--- src/rtl/drop_sequencer.sv ---
// drop_sequencer: registered temperature-compare / drop sequencer with a
// four-digit seven-segment status display.
//
// Ports:
//   clk, rst_n        - rising-edge clock, asynchronous active-low reset
//   t_act, t_lim      - actual and limit temperature, unsigned, W bits
//   drop_en           - level enable for the drop actuator
//   drop_activated    - actuator drive, high only in DROP
//   drop_count        - number of drops started, saturating at 255
//   busy              - high in DROP or HOLDOFF
//   seven_seg1..4     - digits left to right, bit0 = segment a, active-high
module drop_sequencer #(
  parameter int unsigned W              = 16,
  parameter int unsigned HYST           = 2,
  parameter int unsigned DROP_CYCLES    = 8,
  parameter int unsigned HOLDOFF_CYCLES = 16
) (
  input  logic         clk,
  input  logic         rst_n,
  input  logic [W-1:0] t_act,
  input  logic [W-1:0] t_lim,
  input  logic         drop_en,
  output logic         drop_activated,
  output logic [7:0]   drop_count,
  output logic         busy,
  output logic [6:0]   seven_seg1,
  output logic [6:0]   seven_seg2,
  output logic [6:0]   seven_seg3,
  output logic [6:0]   seven_seg4
);

  localparam int unsigned MaxCycles =
      (DROP_CYCLES > HOLDOFF_CYCLES) ? DROP_CYCLES : HOLDOFF_CYCLES;
  localparam int unsigned CntW = (MaxCycles > 1) ? $clog2(MaxCycles) : 1;

  localparam logic [CntW-1:0] DropLoad    = CntW'(DROP_CYCLES - 1);
  localparam logic [CntW-1:0] HoldoffLoad = CntW'(HOLDOFF_CYCLES - 1);

  // Status words, digit 1 in the top 7 bits.
  localparam logic [27:0] WordBlank = 28'h0;
  localparam logic [27:0] WordCold  = {7'h39, 7'h5C, 7'h38, 7'h5E};
  localparam logic [27:0] WordHot   = {7'h00, 7'h76, 7'h5C, 7'h78};
  localparam logic [27:0] WordDrop  = {7'h5E, 7'h50, 7'h5C, 7'h73};
  localparam logic [27:0] WordDash  = {7'h40, 7'h40, 7'h40, 7'h40};

  typedef enum logic [2:0] {
    StIdle,
    StCold,
    StHot,
    StDrop,
    StHoldoff
  } state_e;

  state_e          state_q, state_d;
  logic [CntW-1:0] cnt_q, cnt_d;
  logic [7:0]      drop_count_q, drop_count_d;
  logic            drop_activated_q, drop_activated_d;
  logic            busy_q, busy_d;
  logic [27:0]     seg_q, seg_d;

  // One extra bit so t_act + HYST cannot wrap.
  logic [W:0] act_ext, lim_ext;
  logic       below;

  assign act_ext = {1'b0, t_act};
  assign lim_ext = {1'b0, t_lim};
  assign below   = (act_ext + (W+1)'(HYST)) < lim_ext;

  always_comb begin
    state_d      = state_q;
    cnt_d        = cnt_q;
    drop_count_d = drop_count_q;

    unique case (state_q)
      StIdle, StCold, StHot: begin
        if (drop_en && below) begin
          state_d = StDrop;
          cnt_d   = DropLoad;
          if (drop_count_q != 8'hFF) drop_count_d = drop_count_q + 8'd1;
        end else if (drop_en) begin
          state_d = StHot;
        end else if (t_act < t_lim) begin
          state_d = StCold;
        end else begin
          state_d = StIdle;
        end
      end
      StDrop: begin
        // Releasing drop_en aborts straight into the hold-off window.
        if (!drop_en || (cnt_q == '0)) begin
          state_d = StHoldoff;
          cnt_d   = HoldoffLoad;
        end else begin
          cnt_d = cnt_q - CntW'(1);
        end
      end
      StHoldoff: begin
        if (cnt_q == '0) begin
          state_d = StIdle;
        end else begin
          cnt_d = cnt_q - CntW'(1);
        end
      end
      default: state_d = StIdle;
    endcase
  end

  // Outputs decoded from the next state so they move on the same edge.
  always_comb begin
    drop_activated_d = 1'b0;
    busy_d           = 1'b0;
    seg_d            = WordBlank;
    unique case (state_d)
      StIdle:    seg_d = WordBlank;
      StCold:    seg_d = WordCold;
      StHot:     seg_d = WordHot;
      StDrop: begin
        seg_d            = WordDrop;
        drop_activated_d = 1'b1;
        busy_d           = 1'b1;
      end
      StHoldoff: begin
        seg_d  = WordDash;
        busy_d = 1'b1;
      end
      default:   seg_d = WordBlank;
    endcase
  end

  always_ff @(posedge clk or negedge rst_n) begin
    if (!rst_n) begin
      state_q          <= StIdle;
      cnt_q            <= '0;
      drop_count_q     <= '0;
      drop_activated_q <= 1'b0;
      busy_q           <= 1'b0;
      seg_q            <= WordBlank;
    end else begin
      state_q          <= state_d;
      cnt_q            <= cnt_d;
      drop_count_q     <= drop_count_d;
      drop_activated_q <= drop_activated_d;
      busy_q           <= busy_d;
      seg_q            <= seg_d;
    end
  end

  assign drop_activated = drop_activated_q;
  assign drop_count     = drop_count_q;
  assign busy           = busy_q;
  assign seven_seg1     = seg_q[27:21];
  assign seven_seg2     = seg_q[20:14];
  assign seven_seg3     = seg_q[13:7];
  assign seven_seg4     = seg_q[6:0];

endmodule

--- config.mk ---
export PLATFORM = ihp-sg13g2
export DESIGN_NAME = drop_sequencer
export DESIGN_NICKNAME = d
export VERILOG_FILES = /design/src/rtl/drop_sequencer.sv
export SDC_FILE = /design/constraint.sdc
export NUM_CORES = 1
export LEC_CHECK = 0
export ABC_AREA = 1
export BUFFER_PORTS_ARGS = -buffer_cell sg13g2_buf_2
export CORE_ASPECT_RATIO = 0.75
export CORE_MARGIN = 20
export CORE_UTILIZATION = 51
export CTS_CLUSTER_SIZE = 6
export DETAILED_ROUTE_END_ITERATION = 8
export PLACE_DENSITY = 0.83
export SKIP_CTS_REPAIR_TIMING = 1
export SKIP_LAST_GASP = 1
export SLEW_MARGIN = 40
export SYNTH_ARGS = -nofsm -noshare
export SYNTH_HDL_FRONTEND = slang
export SYNTH_SLANG_ARGS = --single-unit
export TNS_END_PERCENT = 10
--- constraint.sdc ---
create_clock -name clk -period 2.4 [get_ports clk]
set_input_delay 0.12 -clock clk [delete_from_list [all_inputs] [get_ports clk]]
set_output_delay 0.12 -clock clk [all_outputs]
set_load 0.1 [all_outputs]
# Yosys cells after proc, flatten, opt, wreduce, memory -nomap -nowiden
# Index checks and enable logic that the tools add are counted.
# W data, S select, Z words.
dict set report totals {
  latch_bits 0
  out_inout_bits 38
  memories 0
  rom_bits 0
  mem_bits_rw 0
  register_bits 45
}
dict set report op_classes {
  shift 0
  n_eq_ne 11
  order_cmp 2
  n_reduce_logical 10
  n_mux 13
  mul 0
  div 0
  bitwise 0
  addsub 3
}
# operator n
set ops {}
lappend ops {{$pmux W28 S4} 1}
lappend ops {{$add A16 B2 Y17 const B} 1}
lappend ops {{$lt A17 B16 Y1} 1}
lappend ops {{$lt A16 B16 Y1} 1}
lappend ops {{$eq A3 B2 Y1 const B} 4}
lappend ops {{$mux W4} 3}
lappend ops {{$pmux W4 S3} 1}
lappend ops {{$pmux W3 S3} 1}
lappend ops {{$add A8 B1 Y8 const B} 1}
lappend ops {{$ne A8 B8 Y1 const B} 1}
lappend ops {{$eq A3 B1 Y1 const B} 2}
lappend ops {{$eq A3 B3 Y1 const B} 2}
lappend ops {{$mux W3} 2}
lappend ops {{$reduce_and A3 Y1} 2}
lappend ops {{$logic_not A4 Y1} 1}
lappend ops {{$mux W2} 2}
lappend ops {{$ne A2 B2 Y1 const B} 2}
lappend ops {{$sub A4 B1 Y4 const B} 1}
lappend ops {{$logic_not A3 Y1} 1}
lappend ops {{$mux W1} 3}
lappend ops {{$reduce_bool A3 Y1} 1}
lappend ops {{$reduce_or A3 Y1} 1}
lappend ops {{$reduce_or A2 Y1} 1}
lappend ops {{$logic_and A1 B1 Y1} 1}
lappend ops {{other kinds (2)} 2}

# Depth between registers and ports, before layout
# Gate-level depths: netlist of run 1.
dict set report logic_depth {
  depth_word 8
  depth_mapped 23
  mapped_depth_nobuf 23
}

# Worst setup path after synthesis of run 1
# No wires, ideal clock.
dict set report synth_timing {
  kind {input to register}
  start {input port t_act[3]}
  end {register drop_count_q[4], in the netlist drop_count[4]}
  arrival_ns 1.745
  setup_ns 0.138
  required_ns 2.262
  n_path_buf 0
  path_slack_ns 0.516
  stages 17
  path_cell_list {nand3_1 > nor3_2 > nand4_1 > inv_2 > nand4_1 > nand3b_1 > nand2_1 > nor2_1 > nor2_2 > nand2_2 > nand2_2 > nand2_2 > inv_1 > nand2_2 > inv_2 > nand2_1 > xnor2_1}
}
dict set report synth_via {
  elab_chain_len 4
}
# element line
set synth_rtl {}
lappend synth_rtl {{from (decl)} 20} ;# input logic [W-1:0] t_act,
lappend synth_rtl {{$add A16 B2 Y17} 67} ;# assign below = (act_ext + (W+1)'(HYST)) < lim_ext;
lappend synth_rtl {{$lt A17 B16 Y1} 67}
lappend synth_rtl {{$logic_and A1 B1 Y1} 76} ;# if (drop_en && below) begin
lappend synth_rtl {{$reduce_and A3 Y1 (no source line)} --}
lappend synth_rtl {{to (signal assigned)} 141} ;# drop_count_q <= drop_count_d;
lappend synth_rtl {{to (decl)} 56} ;# logic [7:0] drop_count_q, drop_count_d;
# Every way passes these cells.
# A chain may end at the register's enable or synchronous reset.

# Worst setup path after layout of run 1
dict set report layout_timing {
  start {input port t_act[2]}
  end {register cnt_q[3]}
}
dict set report layout_via {
  elab_chain_len 5
}
# element line
set layout_rtl {}
lappend layout_rtl {{$add A16 B2 Y17} 67}
lappend layout_rtl {{$lt A17 B16 Y1} 67}
lappend layout_rtl {{$logic_and A1 B1 Y1} 76}
lappend layout_rtl {{$ne A2 B2 Y1 (no source line)} --}
lappend layout_rtl {{$reduce_and A3 Y1 (no source line)} --}
lappend layout_rtl {{to (signal assigned)} 140} ;# cnt_q <= cnt_d;
lappend layout_rtl {{to (decl)} 55} ;# logic [CntW-1:0] cnt_q, cnt_d;
# Every way passes these cells.

==> flow_summary.json, run 1 <==
{
  "synth_seq_area_share": 0.345,
  "clk_pin_slew_ns": 0.04,
  "antenna_found_initial": 0,
  "ant_nets": 0,
  "path_max_fanout": 6,
  "synth_area_leaders": "dfrbpq_1, nand2_1, nor2_1",
  "die_x_um": 132,
  "timing.rr.start": "drop_count[0]",
  "placement.io_buffers": 69,
  "min_period_ns": 2.05,
  "maxSlewViolCount": 0,
  "startpoint_type": "input pin",
  "r2r_slack_ns": 1.13,
  "setup_viol": 0,
  "core_area_sq_um": 5920,
  "finalWorstSetupSlack_ns": 0.353,
  "ir_drop_v": 0.00497,
  "grt_pass1_wl_um": 11100,
  "required_ns": 2.47,
  "synth_ff_type": "dfrbpq_1",
  "finalPower_uw": 2350,
  "rsz0062_at_grt": "no",
  "critPathKind": "in2reg",
  "yosys.area.top_type": "dfrbpq_1",
  "synthDistinctLibCells": 25,
  "fin_tns_setup_ns": 0,
  "grt_util_all_layers": 0.0663,
  "endpoint_kind": "flop",
  "hp-class": "in2async",
  "period_share": 0.853,
  "synth_top_area_share": 0.345,
  "fmax_ghz": 0.489,
  "first_global_vias": 1892,
  "io_pins": 73,
  "nFillCells": 333,
  "p_leak_uw": 0.148,
  "tap_cells": 0,
  "cts.sinks": 23,
  "syn_area_sq_um": 3270,
  "clockBufferDepth": 2,
  "yosys_warnings": 1,
  "synthCells": 282,
  "final_util": 0.651,
  "hpwl_um": 5900,
  "area.sequential_sq_um": 1130,
  "skew_ns": 0.00434,
  "layout.nets": 377,
  "vias": 1823,
  "arrival_ns": 2.12,
  "htree_levels": 2,
  "cts_tree": "built",
  "cp_common_cell": "nand2_2",
  "vias_per_cell": 5.35,
  "clkLatencyLatePin_ns": 0.19,
  "drv_cap": 0,
  "cts_buffers": 5,
  "clockRootBuffer": "buf_4",
  "hold_viol_final": 0,
  "synthToLayoutAreaGrowth_pct": 18.0,
  "r2r_cells": 10,
  "drive_gt1_frac": 0.264,
  "grt_overflow": 0,
  "n_antenna_cell": 0,
  "relSlewSlack": 0.909,
  "path_cells": "buf_2 -> nand3_1 -> nor3_2 -> nand4_1 -> inv_2 -> nand4_1 -> nand3b_1 -> nand2_2 -> nand2_2 -> nor2_2 -> nor2_2 -> nand2_2 -> nand2_2 -> nand2_2 -> nand3_1 -> nand2_2 -> nand2_2 -> nand2_1 -> nand2_1",
  "die_h_um": 109,
  "initial_utilization": 0.552,
  "p_per_area_nw_per_um2": 609,
  "drt_iter0_markers": 90,
  "num_rows": 17,
  "wl_per_cell_um": 20.1,
  "die_area_sq_um": 14500,
  "r2r-end": "drop_count[3]",
  "drv_fanout": 0,
  "status": "completed",
  "drc_errors": 0,
  "ys_ff_latch": 23,
  "cp_slowest_cell": "nand4_1",
  "synth_area_per_cell_sq_um": 11.6,
  "multiInputGateArea_sq_um": 1730,
  "worstMarginPinSlew_ns": 0.229,
  "gp_congestion": 0.539,
  "cp_slowest_stage_delay_ns": 0.23,
  "wl_um": 6840,
  "dr.pass1.iters": 4,
  "grt_max_degree": 9,
  "preCtsSetupSlack_ns": 0.193
}
==> worst max path at each step <==
stage,start,end,slack [ns]
3_3_place_gp,t_act[2],drop_count[4],0.29
5_1_grt,t_act[2],drop_count[4],0.06
3_5_place_dp,t_act[2],cnt_q[3],0.19
4_1_cts,t_act[2],cnt_q[3],0.39
2_1_floorplan,t_act[3],drop_count[4],0.52
6_report,t_act[2],cnt_q[3],0.35
==> cell families after synthesis <==
group           after synthesis  share of synthesized area
other cells                   1                    0.00222
compound gates               46                      0.137
xor+xnor                     12                     0.0533
buf+inv                      67                      0.125
simple gates                133                      0.338
flops                        23                      0.345
==> critical path, delay by kind of cell <==
kind / cells / cell delay (ns)
buffers and inverters: 2 / 0.16
and+or+nand+nor: 17 / 1.84
==> where the power goes <==
part	internal, uW	switching, uW
logic	269	1090
registers	747	84.7
clock network	77.9	75.0
total	1090	1250
==> placed cells by master (no fill, tap or decap) <==
master and count:
nand3_1 16, buf_2 69, a22oi_1 9, tielo 3, nor2b_1 3, nand3b_1 2, xor2_1 3, nor4_1 3
buf_1 4, xnor2_1 9, buf_4 5, nor2_1 34, a21o_1 1, inv_2 2, nand4_1 3, nand2b_1 9
dfrbpq_1 23, nor3_1 3, nand2_1 47, inv_1 44, nor3_2 1, a21oi_2 2, o21ai_1 9, a21oi_1 25
nand2_2 9, and2_1 1, nor2_2 2
==> cell type report <==
type | instances | share of cell area
Tie cell | 3 | 0.00564
Multi-Input combinational cell | 191 | 0.448
Clock buffer | 5 | 0.0188
Sequential cell | 23 | 0.292
Timing Repair Buffer | 73 | 0.170
Inverter | 45 | 0.0644
Clock inverter | 1 | 0.00141
==> routing by layer <==
metal / share of wire / GRT usage / routed length (um)
Metal3: 0.45 / 0.108 / 3080
Metal4: 0.015 / 0 / 101
Metal2: 0.53 / 0.164 / 3660
Metal5: 0 / 0 / 0
==> through the flow <==
stage,instance area (sq um),instances,hold slack (ns)
CTS,3860,341,0.136
global route,3860,341,0.131
detailed placement,3780,335,0.286
global placement,3780,335,0.285
floorplan,3280,284,0.217
finish,3860,341,0.137
==> registers in the layout, summed over array words and instances (netlist names) <==
register        flops
state_q             2
busy                1
drop_activated      1
cnt_q               4
seg_q               7
drop_count          8
==> Yosys cell counts, drive strengths merged (2+ instances only) <==
cell type / n
nand3: 16
o21ai: 9
nor3: 4
nor4: 3
xor2: 3
a22oi: 9
nand3b: 2
a21oi: 27
nor2: 36
xnor2: 9
nand2b: 9
dfrbpq: 23
buf: 22
inv: 45
nor2b: 3
nand4: 3
nand2: 56
Note: power is estimated with default switching activity, not from simulation.
==> inputs of run 2 (changes only) <==
--- a/config.mk
+++ b/config.mk
@@ -12,7 +12,7 @@
 export CORE_UTILIZATION = 51
 export CTS_CLUSTER_SIZE = 6
 export DETAILED_ROUTE_END_ITERATION = 8
-export PLACE_DENSITY = 0.83
+export PLACE_DENSITY_LB_ADDON = 0.05
 export SKIP_CTS_REPAIR_TIMING = 1
 export SKIP_LAST_GASP = 1
 export SLEW_MARGIN = 40
==> run 2 against run 1 <==
Flip-flop and latch count is the same. Worst hold slack lost 0.022 ns. Critical endpoint is now cnt_q[2]. Power shrank 0.64%. Largest cell class unchanged. Design area grew 0.19%. Clock skew is essentially flat. Critical path type unchanged. Register-to-register slack gained 0.02 ns.
==> flow_summary.json, run 2 (synthesis gave the netlist of run 1 again) <==
{
  "status": "completed",
  "clockRootBuffer": "buf_4",
  "hp-class": "in2async",
  "cts_tree": "built",
  "first_global_vias": 1834,
  "endpoint_kind": "flop",
  "setup_viol": 0,
  "grt_pass1_wl_um": 10700,
  "wl_per_cell_um": 19.3,
  "ant_nets": 0,
  "initial_utilization": 0.552,
  "path_max_fanout": 6,
  "drc_errors": 0,
  "tap_cells": 0,
  "finalWorstSetupSlack_ns": 0.425,
  "n_antenna_cell": 0,
  "vias": 1801,
  "min_period_ns": 1.97,
  "worstMarginPinSlew_ns": 0.227,
  "stdcell_count": 342,
  "startpoint_type": "input pin",
  "drt_iter0_markers": 77,
  "gp_congestion": 0.507,
  "period_share": 0.823,
  "dp.cells": 336,
  "largest_register_ffs": 8,
  "grt_util_all_layers": 0.0635,
  "metal4_length_um": 49,
  "top_layer": "Metal4",
  "synthToLayoutAreaGrowth_pct": 18.2,
  "rsz0062_at_grt": "no",
  "io_pins": 73,
  "hold_viol_final": 0,
  "hpwl_um": 5710,
  "critPathKind": "in2reg",
  "final_util": 0.653,
  "arrival_ns": 2.05,
  "drv_fanout": 0,
  "maxSlewViolCount": 0,
  "antenna_found_initial": 0,
  "die_x_um": 132,
  "skew_ns": 0.00416,
  "htree_levels": 2,
  "wl_um": 6600,
  "cts_buffers": 5,
  "drv_cap": 0,
  "placement.io_buffers": 69,
  "preCtsSetupSlack_ns": 0.243,
  "final_cell_mix": "buf_2, nand2_1, inv_1, nor2_1, a21oi_1",
  "ir_drop_v": 0.00664,
  "layout.nets": 378,
  "core_area_sq_um": 5920,
  "relSlewSlack": 0.909,
  "clk_pin_slew_ns": 0.04,
  "clkLatencyLatePin_ns": 0.19,
  "required_ns": 2.47,
  "dr.pass1.iters": 4,
  "cts.sinks": 23,
  "drive_gt1_frac": 0.263,
  "grt_overflow": 0,
  "num_rows": 17,
  "p_leak_uw": 0.148,
  "p_per_area_nw_per_um2": 604,
  "vias_per_cell": 5.27,
  "drt-metal2-wl_um": 3320,
  "die_h_um": 109,
  "die_area_sq_um": 14500,
  "clockBufferDepth": 2,
  "mostFrequentLayoutCell": "buf_2",
  "fmax_ghz": 0.506,
  "grt_max_degree": 9,
  "wl_metal3_um": 3230,
  "fin_hold_ws_ns": 0.115,
  "fin_tns_setup_ns": 0
}
-- run 2: cell types whose count changed in the layout (fill, tap and decap cells not counted) --
cell	before	now
buf_1	4	5
-- run 2: layer usage --
metal   global-route usage  vias up
Metal1                   -     1015
Metal2               0.142      770
Metal3               0.115       16
Metal4                   0        0
Metal5                   0        -
-- run 2: cell type report --
class	instances	area, sq um
multi-input cells	191	1730
fillers	326	2060
flip-flops and latches	23	1130
tie cells	3	21.8
clock buffers	5	72.6
repair buffers	74	662
inverters	45	249
clock inverters	1	5.44
-- run 2: power by group --
| group | switching (uW) | internal, uW |
|---|---|---|
| clock network | 76.7 | 77.9 |
| logic | 1080 | 269 |
| registers | 78.7 | 747 |
-- run 2: worst paths after layout --
path,startpoint,slack (ns),end,cells past startpoint
worst max-delay path,t_act[2],0.43,cnt_q[2],17
worst max register to register,state_q[0],1.15,drop_count[4],11
min in group clk,drop_en,0.17,seg_q[26],4
worst min-delay path,rst_n,0.12,cnt_q[0],1
max in group asynchronous,rst_n,1.81,drop_count[4],3
worst min register to register,drop_count[3],0.30,drop_count[3],2
-- run 2: worst max-delay path, stage by stage --
cell and delay (ns):
buf_2 0.08, nand3_1 0.21, nor3_2 0.14, nand4_1 0.17
inv_2 0.07, nand4_1 0.20, nand3b_1 0.24, nor2_1 0.09
nand2_1 0.08, a21oi_2 0.09, nand2_2 0.06, nand2_2 0.03
nand3_1 0.16, nand2_2 0.12, nand2_2 0.09, nand2_1 0.05
nand2_1 0.04
-- run 2: stage by stage --
| stage | instance area, sq um | total power, uW |
|---|---|---|
| final | 3860 | 2330 |
| after detailed placement | 3790 | 2190 |
| after floorplan | 3280 | 1960 |
| after CTS | 3860 | 2350 |
| after global routing | 3860 | 2430 |
| after global placement | 3790 | 2190 |
